## src/rtl/pipe_ctrl_pkg.sv

```systemverilog
// Shared constants for the pipeline stop/flush controller: stage indices,
// default parameter values and the hold-counter width.
package pipe_ctrl_pkg;

    localparam int STG_PC     = 0;
    localparam int STG_BTB    = 1;
    localparam int STG_ICACHE = 2;
    localparam int STG_PRED   = 3;
    localparam int STG_FTQ    = 4;
    localparam int STG_ISQ    = 5;
    localparam int STG_DEC    = 6;
    localparam int STG_RAT    = 7;
    localparam int STG_ISSUE  = 8;
    localparam int STG_EXE    = 9;
    localparam int STG_MEM    = 10;
    localparam int STG_ROB    = 11;

    localparam int DEF_NSTAGE = 16;
    localparam int DEF_FRONT  = 6;
    localparam int DEF_HOLD   = 2;
    localparam int DEF_WDOG_W = 10;

    localparam int HOLD_W = 4;

endpackage

```

## src/rtl/pipe_ctrl_suffix_or.sv

```systemverilog
// Suffix OR: out[j] is set when any input bit at index j or above is set,
// i.e. a request from an older stage propagates to every younger stage.
module pipe_ctrl_suffix_or #(
    parameter int N = 16
) (
    input  logic [N-1:0] in,
    output logic [N-1:0] out
);

    for (genvar j = 0; j < N; j++) begin : gSfx
        assign out[j] = |in[N-1:j];
    end

endmodule

```

## src/rtl/pipe_ctrl_gen.sv

```systemverilog
// Per-stage Stop/Flash generation with flush hold, sticky frontend trap,
// Stop[0] watchdog and stall perf counter.
module pipe_ctrl_gen
    import pipe_ctrl_pkg::*;
#(
    parameter int NSTAGE = DEF_NSTAGE,
    parameter int FRONT  = DEF_FRONT,
    parameter int HOLD   = DEF_HOLD,
    parameter int WDOG_W = DEF_WDOG_W
) (
    input  logic              Clk,
    input  logic              Rest,
    input  logic [NSTAGE-1:0] StallReq,
    input  logic [NSTAGE-1:0] RedirReq,
    input  logic              ROBredir,
    input  logic              TrapReq,
    output logic [NSTAGE-1:0] Stop,
    output logic [NSTAGE-1:0] Flash,
    output logic              TrapPend,
    output logic              WdogErr,
    output logic [31:0]       StallCnt
);

    localparam logic [HOLD_W-1:0] HOLD_LD  = HOLD_W'(HOLD - 1);
    localparam logic [WDOG_W-1:0] WDOG_MAX = '1;
    localparam logic [WDOG_W-1:0] WDOG_PRE = WDOG_MAX - WDOG_W'(1);

    logic [NSTAGE-1:0] stallOr;
    logic [NSTAGE-1:0] redirOr;
    logic [NSTAGE-1:0] flushNow;
    logic [NSTAGE-1:0] flashInt;
    logic [NSTAGE-1:0] stopInt;
    logic [NSTAGE-1:0] frontMask;
    logic [NSTAGE-1:0] holdMask;
    logic [HOLD_W-1:0] holdCnt;
    logic              holdAct;
    logic              trapLatch;
    logic              trapActive;
    logic [WDOG_W-1:0] wdogCnt;
    logic              unusedRedir0;

    assign unusedRedir0 = RedirReq[0];

    pipe_ctrl_suffix_or #(.N(NSTAGE)) uStallOr (
        .in  (StallReq),
        .out (stallOr)
    );

    // Shifted by one so a redirect at stage i flushes only the younger stages.
    pipe_ctrl_suffix_or #(.N(NSTAGE)) uRedirOr (
        .in  ({1'b0, RedirReq[NSTAGE-1:1]}),
        .out (redirOr)
    );

    always_comb begin
        frontMask = '0;
        for (int j = 0; j < NSTAGE; j++) begin
            frontMask[j] = (j < FRONT);
        end
    end

    assign flushNow   = redirOr | {NSTAGE{ROBredir}};
    assign holdAct    = (holdCnt != '0);
    assign flashInt   = flushNow | (holdMask & {NSTAGE{holdAct}});
    assign trapActive = (TrapReq | trapLatch) & ~ROBredir;
    assign stopInt    = (stallOr | (frontMask & {NSTAGE{trapActive}})) & ~flashInt;

    // Reset forces everything flushed and nothing held, independent of state.
    assign Flash    = Rest ? flashInt : '1;
    assign Stop     = Rest ? stopInt  : '0;
    assign TrapPend = trapLatch;

    always_ff @(posedge Clk or negedge Rest) begin
        if (!Rest) begin
            holdMask <= '0;
            holdCnt  <= '0;
        end else if (|flushNow) begin
            holdMask <= (holdAct ? holdMask : '0) | flushNow;
            holdCnt  <= HOLD_LD;
        end else if (holdAct) begin
            holdCnt <= holdCnt - HOLD_W'(1);
            if (holdCnt == HOLD_W'(1)) holdMask <= '0;
        end
    end

    always_ff @(posedge Clk or negedge Rest) begin
        if (!Rest)         trapLatch <= 1'b0;
        else if (ROBredir) trapLatch <= 1'b0;
        else if (TrapReq)  trapLatch <= 1'b1;
    end

    // Error is flagged on the edge where the counter lands on all-ones.
    always_ff @(posedge Clk or negedge Rest) begin
        if (!Rest) begin
            wdogCnt <= '0;
            WdogErr <= 1'b0;
        end else if (stopInt[0]) begin
            if (wdogCnt != WDOG_MAX) wdogCnt <= wdogCnt + WDOG_W'(1);
            if (wdogCnt >= WDOG_PRE) WdogErr <= 1'b1;
        end else begin
            wdogCnt <= '0;
        end
    end

    always_ff @(posedge Clk or negedge Rest) begin
        if (!Rest)           StallCnt <= '0;
        else if (stopInt[0]) StallCnt <= StallCnt + 32'd1;
    end

endmodule

```

## config.mk

```make
export PLATFORM = asap7
export DESIGN_NAME = pipe_ctrl_gen
export DESIGN_NICKNAME = d
export VERILOG_FILES = /design/src/rtl/pipe_ctrl_pkg.sv /design/src/rtl/pipe_ctrl_suffix_or.sv /design/src/rtl/pipe_ctrl_gen.sv
export SDC_FILE = /design/constraint.sdc
export NUM_CORES = 1
export LEC_CHECK = 0
export BUFFER_PORTS_ARGS = -buffer_cell BUFx2_ASAP7_75t_R
export CORE_MARGIN = 1.2
export CORE_UTILIZATION = 45
export CORNER = TC
export DETAILED_ROUTE_END_ITERATION = 12
export HOLD_SLACK_MARGIN = 6.0
export PLACE_DENSITY_LB_ADDON = 0.1
export SYNTH_ARGS = -nofsm -noshare
export SYNTH_HDL_FRONTEND = slang
export SYNTH_SLANG_ARGS = --single-unit
export TNS_END_PERCENT = 1
```

## constraint.sdc

```tcl
# times in ps, capacitances in fF
create_clock -name Clk -period 365 [get_ports Clk]
set_input_delay 73 -clock Clk [delete_from_list [all_inputs] [get_ports Clk]]
set_output_delay 73 -clock Clk [all_outputs]
set_load 2 [all_outputs]
```

## asap7_excerpts/config.mk

```make
# Some lines of asap7/config.mk
# A value set with ?= is a default, which the design's own settings replace.
export DONT_USE_CELLS          = *x1p*_ASAP7* *xp*_ASAP7*
export DONT_USE_CELLS          += SDF* ICG*
export PLACE_DENSITY ?= 0.60
export MIN_ROUTING_LAYER       ?= M2
export MIN_CLK_ROUTING_LAYER   ?= M4
export MAX_ROUTING_LAYER       ?= M7
```

## asap7_excerpts/tech.lef

```lef
# Some lines of asap7/lef/asap7_tech_1x_201209.lef
LAYER M2
  TYPE ROUTING ;
  DIRECTION HORIZONTAL ;
  WIDTH 0.018 ;
  PITCH 0.045 0.036 ;
END M2
LAYER M3
  TYPE ROUTING ;
  DIRECTION VERTICAL ;
  PITCH 0.036 ;
  WIDTH 0.018 ;
END M3
LAYER M4
  TYPE ROUTING ;
  DIRECTION HORIZONTAL ;
  PITCH 0.048 ;
  WIDTH 0.024 ;
END M4
LAYER M5
  TYPE ROUTING ;
  DIRECTION VERTICAL ;
  PITCH 0.048 ;
  WIDTH 0.024 ;
END M5
LAYER M6
  TYPE ROUTING ;
  DIRECTION HORIZONTAL ;
  PITCH 0.064 ;
  WIDTH 0.032 ;
END M6
LAYER M7
  TYPE ROUTING ;
  DIRECTION VERTICAL ;
  PITCH 0.064 ;
  WIDTH 0.032 ;
  TYPE ROUTING ;
  DIRECTION VERTICAL ;
END M7
# Some lines of asap7/lef/asap7sc7p5t_28_R_1x_220121a.lef
SITE asap7sc7p5t
  CLASS CORE ;
  SIZE 0.054 BY 0.270 ;
END asap7sc7p5t
```

## asap7_excerpts/setRC.tcl

```tcl
# Some lines of asap7/setRC.tcl
# kohm/um and fF/um, for estimates until the routed wires are extracted.
set_layer_rc -layer M2 -resistance 4.62311E-02 -capacitance 1.84542E-01
set_layer_rc -layer M3 -resistance 3.63251E-02 -capacitance 1.53955E-01
set_layer_rc -layer M4 -resistance 2.03083E-02 -capacitance 1.89434E-01
set_layer_rc -layer M5 -resistance 1.93005E-02 -capacitance 1.71593E-01
set_layer_rc -layer M6 -resistance 1.18619E-02 -capacitance 1.76146E-01
set_layer_rc -layer M7 -resistance 1.25311E-02 -capacitance 1.47030E-01
set_wire_rc -signal -resistance 3.23151E-02 -capacitance 1.73323E-01
set_wire_rc -clock -resistance 5.13971E-02 -capacitance 1.44549E-01
```

## asap7_excerpts/cells.lib

```liberty
/* Parts of the Liberty data used for synthesis and timing (excerpt, values as in the source). It
   holds, for a selection of cell families, the type with the most instances after synthesis of run
   1. Some cells of the worst setup path after layout of run 1 are included. Delay tables are given
   for some arcs of that path. Units and nominal conditions, the same in each file, are given once.
   Other cells, attributes and tables are omitted. */
/* asap7/lib/NLDM/asap7sc7p5t_INVBUF_RVT_TT_nldm_220122.lib.gz */
library (asap7sc7p5t_INVBUF_RVT_TT_nldm_211120) {
  delay_model : table_lookup;
  capacitive_load_unit (1,ff);
  leakage_power_unit : "1pW";
  time_unit : "1ps";
  voltage_unit : "1V";
  input_threshold_pct_fall : 50;
  input_threshold_pct_rise : 50;
  nom_temperature : 25;
  nom_voltage : 0.7;
  output_threshold_pct_fall : 50;
  output_threshold_pct_rise : 50;
  slew_lower_threshold_pct_fall : 10;
  slew_lower_threshold_pct_rise : 10;
  slew_upper_threshold_pct_fall : 90;
  slew_upper_threshold_pct_rise : 90;
  operating_conditions (PVT_0P7V_25C) {
    process : 1;
    temperature : 25;
    voltage : 0.7;
  }
  lu_table_template (delay_template_7x7_x1) {
    variable_1 : input_net_transition;
    variable_2 : total_output_net_capacitance;
  }
  cell (BUFx12f_ASAP7_75t_R) {
    area : 0.26244;
    pin (Y) {
      direction : output;
      function : "A";
      timing () {
        related_pin : "A";
        timing_sense : positive_unate;
        timing_type : combinational;
        cell_fall (delay_template_7x7_x1) {
          index_1 ("5, 10, 20, 40, 80, 160, 320");
          index_2 ("5.76, 11.52, 23.04, 46.08, 92.16, 184.32, 368.64");
          values ( \
            "16.2531, 18.6136, 22.5512, 29.5339, 42.7988, 68.9533, 121.104", \
            "18.1214, 20.4883, 24.4453, 31.4325, 44.7167, 70.8636, 122.995", \
            "21.6225, 23.9807, 27.9103, 34.9016, 48.1752, 74.3416, 126.496", \
            "27.5888, 30.0249, 34.0631, 41.1239, 54.4568, 80.5981, 132.747", \
            "35.7581, 38.3931, 42.6129, 49.87, 63.2443, 89.4197, 141.538", \
            "46.9161, 49.8208, 54.4359, 61.9201, 75.4442, 101.596, 153.748", \
            "62.2664, 65.6266, 70.7808, 78.7848, 92.6449, 118.666, 170.649" \
          );
        }
      }
    }
    pin (A) {
      direction : input;
      capacitance : 2.34288;
    }
  }
  cell (INVx1_ASAP7_75t_R) {
    area : 0.04374;
    leakage_power () {
      value : 51.1588;
    }
    pin (Y) {
      direction : output;
      function : "!A";
    }
    pin (A) {
      direction : input;
      capacitance : 0.619928;
    }
  }
}
/* asap7/lib/NLDM/asap7sc7p5t_OA_RVT_TT_nldm_211120.lib.gz */
library (asap7sc7p5t_OA_RVT_TT_nldm_211120) {
  lu_table_template (delay_template_7x7_x1) {
    variable_1 : input_net_transition;
    variable_2 : total_output_net_capacitance;
  }
  cell (OA211x2_ASAP7_75t_R) {
    area : 0.11664;
    pin (Y) {
      direction : output;
      function : "(A1 * B * C) + (A2 * B * C)";
      timing () {
        related_pin : "A1";
        timing_sense : positive_unate;
        timing_type : combinational;
        cell_fall (delay_template_7x7_x1) {
          index_1 ("5, 10, 20, 40, 80, 160, 320");
          index_2 ("1.44, 2.88, 5.76, 11.52, 23.04, 46.08, 92.16");
          values ( \
            "31.6938, 35.6554, 42.0302, 52.7124, 72.2372, 110.007, 185.073", \
            "32.9037, 36.8356, 43.1907, 53.9317, 73.4667, 111.25, 186.32", \
            "35.2463, 39.199, 45.577, 56.3209, 75.8527, 113.639, 188.727", \
            "40.2139, 44.1153, 50.442, 61.1515, 80.6132, 118.37, 193.433", \
            "48.3965, 52.5205, 59.0482, 69.9597, 89.5937, 127.371, 202.461", \
            "60.8467, 65.2466, 72.212, 83.4145, 103.251, 141.152, 216.111", \
            "79.1542, 84.0003, 91.4312, 103.116, 123.28, 161.336, 236.476" \
          );
        }
      }
    }
    pin (A1) {
      direction : input;
      capacitance : 0.488092;
    }
    pin (A2) {
      direction : input;
      capacitance : 0.516908;
    }
    pin (B) {
      direction : input;
      capacitance : 0.393812;
    }
    pin (C) {
      direction : input;
      capacitance : 0.404454;
    }
  }
}
/* asap7/lib/NLDM/asap7sc7p5t_SEQ_RVT_TT_nldm_220123.lib */
library (asap7sc7p5t_SEQ_RVT_TT_nldm_220123) {
  cell (DFFASRHQNx1_ASAP7_75t_R) {
    area : 0.37908;
    leakage_power () {
      value : 288.555;
    }
    pin (QN) {
      direction : output;
      function : "IQN";
    }
    pin (CLK) {
      direction : input;
      capacitance : 0.462899;
    }
    pin (D) {
      direction : input;
      capacitance : 0.561679;
    }
    pin (RESETN) {
      direction : input;
      capacitance : 0.73979;
    }
    pin (SETN) {
      direction : input;
      capacitance : 1.07945;
    }
    ff (IQN,IQNN) {
      clear : "!SETN";
      clocked_on : "CLK";
      next_state : "!D";
      preset : "!RESETN";
    }
  }
}
/* asap7/lib/NLDM/asap7sc7p5t_SIMPLE_RVT_TT_nldm_211120.lib.gz */
library (asap7sc7p5t_SIMPLE_RVT_TT_nldm_211120) {
  cell (XNOR2x2_ASAP7_75t_R) {
    area : 0.16038;
    leakage_power () {
      value : 236.537;
    }
    pin (Y) {
      direction : output;
      function : "(A * B) + (!A * !B)";
    }
    pin (A) {
      direction : input;
      capacitance : 0.972655;
    }
    pin (B) {
      direction : input;
      capacitance : 0.940348;
    }
  }
}
```

Cells and area after synthesis of run 1, for the excerpt's cell types
{ "synth_cell_usage": {"columns": ["cell_type", "count", "total_area_um2"], "rows": [
  ["INVx1", 70, 3.062],
  ["DFFASRHQNx1", 64, 24.261],
  ["XNOR2x2", 28, 4.491],
  ["OA211x2", 16, 1.866],
  ["types not in the excerpt (25)", 204, 20.704],
  ["all cells", 382, 54.383]
]} }

Cell delays on the worst setup path of the routed design of run 1
Extracted parasitics: loads include the wires, and delays are computed at the effective capacitance, not at the whole load.
{ "layout_launch": {"path_kind": "input to output", "input_arrival_ps": 73.0} }
{ "layout_arcs": {"columns": ["cell_type", "pins", "edges", "wire_delay_in_ps", "in_slew_ps", "output_load_fF", "arc_delay_ps", "t_out_ps"], "rows": [
  ["BUFx12f", "A to Y", "fall to fall", 0.2, 0.7, 1.41, 12.9, 86.1],
  ["OR5x1", "D to Y", "fall to fall", 0.1, 5.7, 1.82, 51.2, 137.4],
  ["OR3x1", "A to Y", "fall to fall", 0.3, 24.8, 1.38, 34.2, 171.9],
  ["OR5x1", "B to Y", "fall to fall", 0.1, 16.7, 2.17, 50.7, 222.7],
  ["OR3x1", "A to Y", "fall to fall", 0.5, 27.6, 1.33, 34.8, 258.1],
  ["OA211x2", "A1 to Y", "fall to fall", 0.1, 16.4, 1.36, 34.1, 292.3],
  ["BUFx6f", "A to Y", "fall to fall", 0.1, 15.0, 2.26, 19.0, 311.4]
]} }
{ "layout_capture": {"arrival_ps": 311.6, "t_required_ps": 292.0, "setup_slack_ps": -19.6} }

==> results of run 1 <==
-- sequential cells by signal, indices dropped and copies added (netlist names) --
signal	cells
StallCnt	32
holdMask	16
wdogCnt	10
holdCnt	4
TrapPend	1
WdogErr	1
-- cells by family (layout without fill, tap and decap cells) --
family                    after synthesis  after routing  synth area share (%)
AOI/OAI and AO/OA                      55             55                 11.23
xor gates and xnor gates               33             33                 9.812
buffers and inverters                  79            219                 7.051
DFF                                    64             64                 44.61
other                                   1             64               0.08043
and+or+nand+nor                       150            150                 27.21
-- synth_stat cells (all sizes together) --
master | instances | share of area (%)
AND4 | 16 | 3.0
OR5 | 9 | 1.9
NOR3 | 6 | 1.8
INV | 70 | 5.6
XOR2 | 2 | 0.59
OR3 | 19 | 3.1
XNOR2 | 31 | 9.2
BUF | 9 | 1.4
TIEHI | 1 | 0.080
AND5 | 8 | 1.7
NAND3 | 1 | 0.29
AND2 | 16 | 2.7
OR2 | 9 | 1.4
OA21 | 11 | 2.1
AOI21 | 2 | 0.43
AO21 | 7 | 1.1
NAND2 | 11 | 1.8
NOR2 | 19 | 3.1
OA211 | 16 | 3.4
OR4 | 18 | 3.4
AOI211 | 1 | 0.32
AND3 | 18 | 3.1
OAI21 | 18 | 3.9
DFFASRHQN | 64 | 45
-- power groups by stage --
stage               sequential, W  clock, W  combinational, W
finish                   0.000156  0.000164         0.0000280
CTS                      0.000156  0.000167         0.0000272
floorplan                0.000161         0        0.00000957
detailed placement       0.000161         0         0.0000254
global route             0.000156  0.000174         0.0000298
global placement         0.000161         0         0.0000251
-- metrics by stage --
| step | power, W | hold slack [ps] |
|---|---|---|
| 6_report | 0.0003484 | 20.84 |
| 5_1_grt | 0.0003594 | 18.56 |
| 4_1_cts | 0.0003500 | 20.04 |
| 3_5_place_dp | 0.0001862 | 55.98 |
| 3_3_place_gp | 0.0001858 | 55.51 |
| 2_1_floorplan | 0.0001703 | 51.84 |
-- area by class of cell --
type | count | share of cell area [%]
sequential | 64 | 33.70
multi-input combinational | 238 | 36.50
inverter | 70 | 4.294
tap | 80 | 3.241
clock buffer | 15 | 2.532
tie | 64 | 3.889
clock inverter | 1 | 0.1013
timing repair buffer | 133 | 15.74
-- layer usage --
metal  wire length (um)  up-vias  GRT usage, %
M7                    0        -             0
M6                    0        0             0
M5                   55        0         3.137
M4                  116       63         2.937
M3                  606      244         17.16
M2                  458     2358         18.30
M1                    -     1633             -
-- worst max path at each step --
stage,to,from,slack [ps],cells past startpoint
final,Stop[1],StallReq[13],-20,7
after global routing,Stop[1],StallReq[13],-22,7
after CTS,Stop[1],StallReq[11],-26,7
after floorplan,Stop[1],StallReq[14],-1,5
after global placement,Stop[1],StallReq[14],-25,7
after detailed placement,Stop[1],StallReq[14],-25,7
-- cells in the final DEF (no fill, tap or decap), drive strengths merged --
cell / instances
OA211: 16
AOI211: 1
AO21: 7
TIEHI: 64
AND4: 16
DFFASRHQN: 64
AND3: 18
AND5: 8
OR2: 9
AND2: 16
XOR2: 2
NAND2: 11
OA21: 11
AOI21: 2
XNOR2: 31
NOR3: 6
OR5: 9
OR4: 18
OR3: 19
BUF: 148
NOR2: 19
NAND3: 1
OAI21: 18
INV: 71
-- timing repair --
action	in CTS	in global routing
setup endpoints to repair	16	15
pin swaps	13	7
hold buffers	1	0
setup buffers	1	2
gates resized for setup	33	6
hold endpoints to repair	3	0
-- worst max-delay path: cells and delay by family --
kind,cells,cell delay (ps)
AOI/OAI and AO/OA,1,34
buffers and inverters,2,32
and+or+nand+nor,4,171
==> impl_metrics.yaml, run 1 <==
outcome:
  status: "finished, violations left"
  violations: "setup timing"
clock_tree:
  cts.sinks: 64
  cts.path.max_buffers: 2
  cts_buffers: 9
  cts_root_buf: "BUFx4"
  worstSkewPairLatency_ps: 62
  htree_levels: 3
  path_clk_slew_ps: 21
  tritoncts: "done"
setup_path:
  critPathSlowestCell: "OR5x1"
  crit_path_max_fanout: 2
  reg2reg_depth: 6
  critPathArrivalTime_ps: 312
  required_ps: 292
  slowest_delay_ps: 51
  end_kind: "primary output"
  cp-start-kind: "primary input"
  critPathKind: "primary input to primary output"
  timing.rr.start: "StallCnt[2]"
  crit_chain: "BUFx12f, OR5x1, OR3x1, OR5x1, OR3x1, OA211x2, BUFx6f"
  ff2ff_setup_slack_ps: 56
  timing.rr.end: "StallCnt[13]"
layout:
  fin_util_pct: 61.10
  diodes: 0
  seq_area_um2: 24.26
  nNetsFinal: 616
  fin_cells: 665
  multi_input_area_um2: 26.27
  drive_gt1_share_pct: 40.34
  design_area_um2: 71.98
  n_fill_cell: 669
  area_growth_pct: 32.36
detailed_routing:
  drt_iter0_markers: 117
  drc: 0
  postRouteWirelength_um: 1237
  via_per_inst: 6.463
  postRouteAntennaNets: 0
  num_vias: 4298
  dr.pass1.iters: 4
  wl_per_cell_um: 1.860
sta:
  finClkSkew_ps: 3.873
  period_minus_slack_ps: 384.6
  max_freq_mhz: 2600
  setup-tns-final_ps: -59.01
  rsz0062_at_grt: "yes"
  final_hold_viol_count: 0
  tightest_slew_ps: 148.9
  setup_slack_ps: -19.55
  drv_slew: 0
  setup-violations-final: 9
  post-route-period-util_pct: 105.4
  maxSlewHeadroom_pct: 53.47
floorplanning:
  die_height_um: 13.39
  design.die.area_um2: 179.4
  io_pins: 102
  core_um2: 117.8
  initial_core_util_pct: 46.16
  die_w_um: 13.39
  num_rows: 40
pwr:
  power_frac_seq_pct: 44.7
  p_leak_nw: 66.63
  power.switching_w: 0.00009041
  vdd_drop_max_uv: 3138
  power_frac_comb_pct: 8.0
  power.internal_w: 0.0002579
  p_per_area_nw_per_um2: 4840
  sw_frac_of_total_pct: 25.95
  pwr-share-clk_pct: 47.2
synthesis:
  yosysWarnings: 1
  synth.avg_cell_area_um2: 0.1424
  netlist_instances: 382
  synth_seq_cells: 64
  yosysSeqAreaShare_pct: 44.61
  synth.distinct_cells: 29
  synthesis.area_um2: 54.38
hold_path:
  hold_class: "primary input to async pin"
grt:
  grt_max_degree: 48
  grt_usage_pct: 8.487
  grt_pass1_wl_um: 1976
  first_global_vias: 4107
  grt_overflow: 0
placed_design:
  dp.cells: 645
  dp_hpwl_um: 972.5
  routabilityCongestion: 0.5348
  port_buffers: 100
  place_ws_ps: -25.34
  place_area_um2: 68.70
flow_run:
  cap_violations: 0
Note: power is estimated with default switching activity, not from simulation.
==> run 2, diff against run 1 <==
==> constraint.sdc (replaced) <==
# times in ps, capacitances in fF
create_clock -name Clk -period 365 [get_ports Clk]
set_input_delay 0 -clock Clk [delete_from_list [all_inputs] [get_ports Clk]]
set_output_delay 0 -clock Clk [all_outputs]
set_load 2 [all_outputs]
==> impl_metrics.yaml, run 2 (same netlist as run 1, synthesis figures left out) <==
outcome:
  status: "complete, no violations"
detailed_routing:
  postRouteWirelength_um: 1255
  dr.pass1.iters: 2
  num_vias: 4382
  drc: 0
  via_per_inst: 6.482
  drt_iter0_markers: 105
  wl_per_cell_um: 1.857
  postRouteAntennaNets: 0
setup_path:
  end_kind: "primary output"
  crit_path_max_fanout: 6
  required_ps: 365
  timing.rr.start: "StallCnt[2]"
  cp-start-kind: "flop"
  critPathArrivalTime_ps: 343
  critPathKind: "flop to primary output"
  setup.worst_path.start: "TrapPend"
pwr:
  p_per_area_nw_per_um2: 5112
  p_leak_nw: 61.92
  vdd_drop_max_uv: 2777
floorplanning:
  core_um2: 117.8
  io_pins: 102
  num_rows: 40
  die_w_um: 13.39
  die_height_um: 13.39
  design.die.area_um2: 179.4
  initial_core_util_pct: 46.16
grt:
  grt_pass1_wl_um: 2034
  grt_max_degree: 43
  grt_usage_pct: 8.732
  grt_overflow: 0
  first_global_vias: 4161
layout:
  area_growth_pct: 31.31
  nNetsFinal: 627
  final_cell_mix: "BUFx2, INVx1, DFFASRHQNx1, TIEHIx1, XNOR2x2"
  drive_gt1_share_pct: 40.77
  fin_util_pct: 60.62
  diodes: 0
  layout_commonest_cell: "BUFx2"
  n_fill_cell: 662
  largest-register: "StallCnt"
  largest_register_ff_count: 32
  largest_registers: "StallCnt x32, holdMask x16, wdogCnt x10"
sta:
  max_freq_mhz: 2919
  tightest_slew_ps: 119.5
  period_minus_slack_ps: 342.5
  post-route-period-util_pct: 93.85
  maxSlewHeadroom_pct: 62.65
  final_hold_viol_count: 0
  setup-tns-final_ps: 0
  setup-violations-final: 0
  rsz0062_at_grt: "no"
  drv_slew: 0
  finClkSkew_ps: 3.969
clock_tree:
  tritoncts: "done"
  cts_resized: 0
  cts_root_buf: "BUFx4"
  htree_levels: 3
  path_clk_slew_ps: 23
  cts.sinks: 64
  postCtsSetupBuffers: 0
  cts_hold_buf: 39
  cts.path.max_buffers: 2
  cts_buffers: 9
  worstSkewPairLatency_ps: 62
placed_design:
  routabilityCongestion: 0.5564
  port_buffers: 100
  dp_hpwl_um: 922.9
flow_run:
  cap_violations: 0
hold_path:
  hold_class: "primary input to async pin"
## run 2: changes by cell type in the layout (fill, tap and decap cells not counted), moves of 2 or more
| cell | previous run | this run |
|---|---|---|
| BUFx10 | 2 | 4 |
| BUFx3 | 33 | 4 |
| BUFx2 | 87 | 139 |
| BUFx4f | 2 | 0 |
| BUFx6f | 12 | 1 |
| INVx2 | 2 | 0 |
| INVx1 | 68 | 70 |
| INVx4 | 0 | 2 |
## run 2: layer usage
metal	share of wire, %	global-route usage, %	wire length [um]	vias to the layer above
M1	-	-	-	1653
M2	37	19.51	464	2358
M3	48	16.85	603	302
M4	10	3.423	130	69
M5	4.5	3.137	56	0
M6	0	0	0	0
M7	0	0	0	-
## run 2: through the flow
stage / total power, W / cell area (um^2) / setup WS (ps) / hold slack (ps) / cells
after floorplan: 0.0001703 / 57.14 / 60.84 / -21.16 / 445
after global placement: 0.0001841 / 66.48 / 42.18 / 29.47 / 621
after detailed placement: 0.0001843 / 66.48 / 41.23 / 29.56 / 621
after CTS: 0.0003665 / 71.41 / 23.48 / 6.998 / 676
after global routing: 0.0003751 / 71.41 / 11.93 / 7.424 / 676
final: 0.0003651 / 71.41 / 22.46 / 3.807 / 676
## run 2: final timing paths
path                       slack (ps)  cells after the start      endpoint
setup reg to reg                   40                      5  StallCnt[29]
hold / removal                      4                      4      TrapPend
hold reg to reg                    55                      1       WdogErr
setup / recovery                   22                      8       Stop[1]
max in group asynchronous         310                      4  StallCnt[13]
min in group Clk                    9                      6   holdMask[7]
## run 2: worst max-delay path, stage by stage (launching register included)
cell and delay [ps]:
DFFASRHQNx1 57, INVx1 14, OAI21x1 15, BUFx2 20, INVx1 17, OR5x1 62
OR3x1 38, OA211x2 33, BUFx2 23
## run 2: layout make-up
cell class / count / area, um^2 / area share, %
Inverter: 70 / 3.062 / 4.287
Tap cell: 80 / 2.333 / 3.267
Clock buffer: 14 / 1.910 / 2.675
Timing Repair Buffer: 144 / 10.63 / 14.88
Tie cell: 64 / 2.799 / 3.920
Clock inverter: 2 / 0.1750 / 0.2450
Sequential cell: 64 / 24.26 / 33.97
Multi-Input combinational cell: 238 / 26.24 / 36.75
## run 2: report_power, final
group	total [W]	internal (W)	switching [W]
Sequential	0.000156	0.000156	0.0000000612
Combinational	0.0000302	0.0000117	0.0000184
Clock	0.000179	0.000101	0.0000778
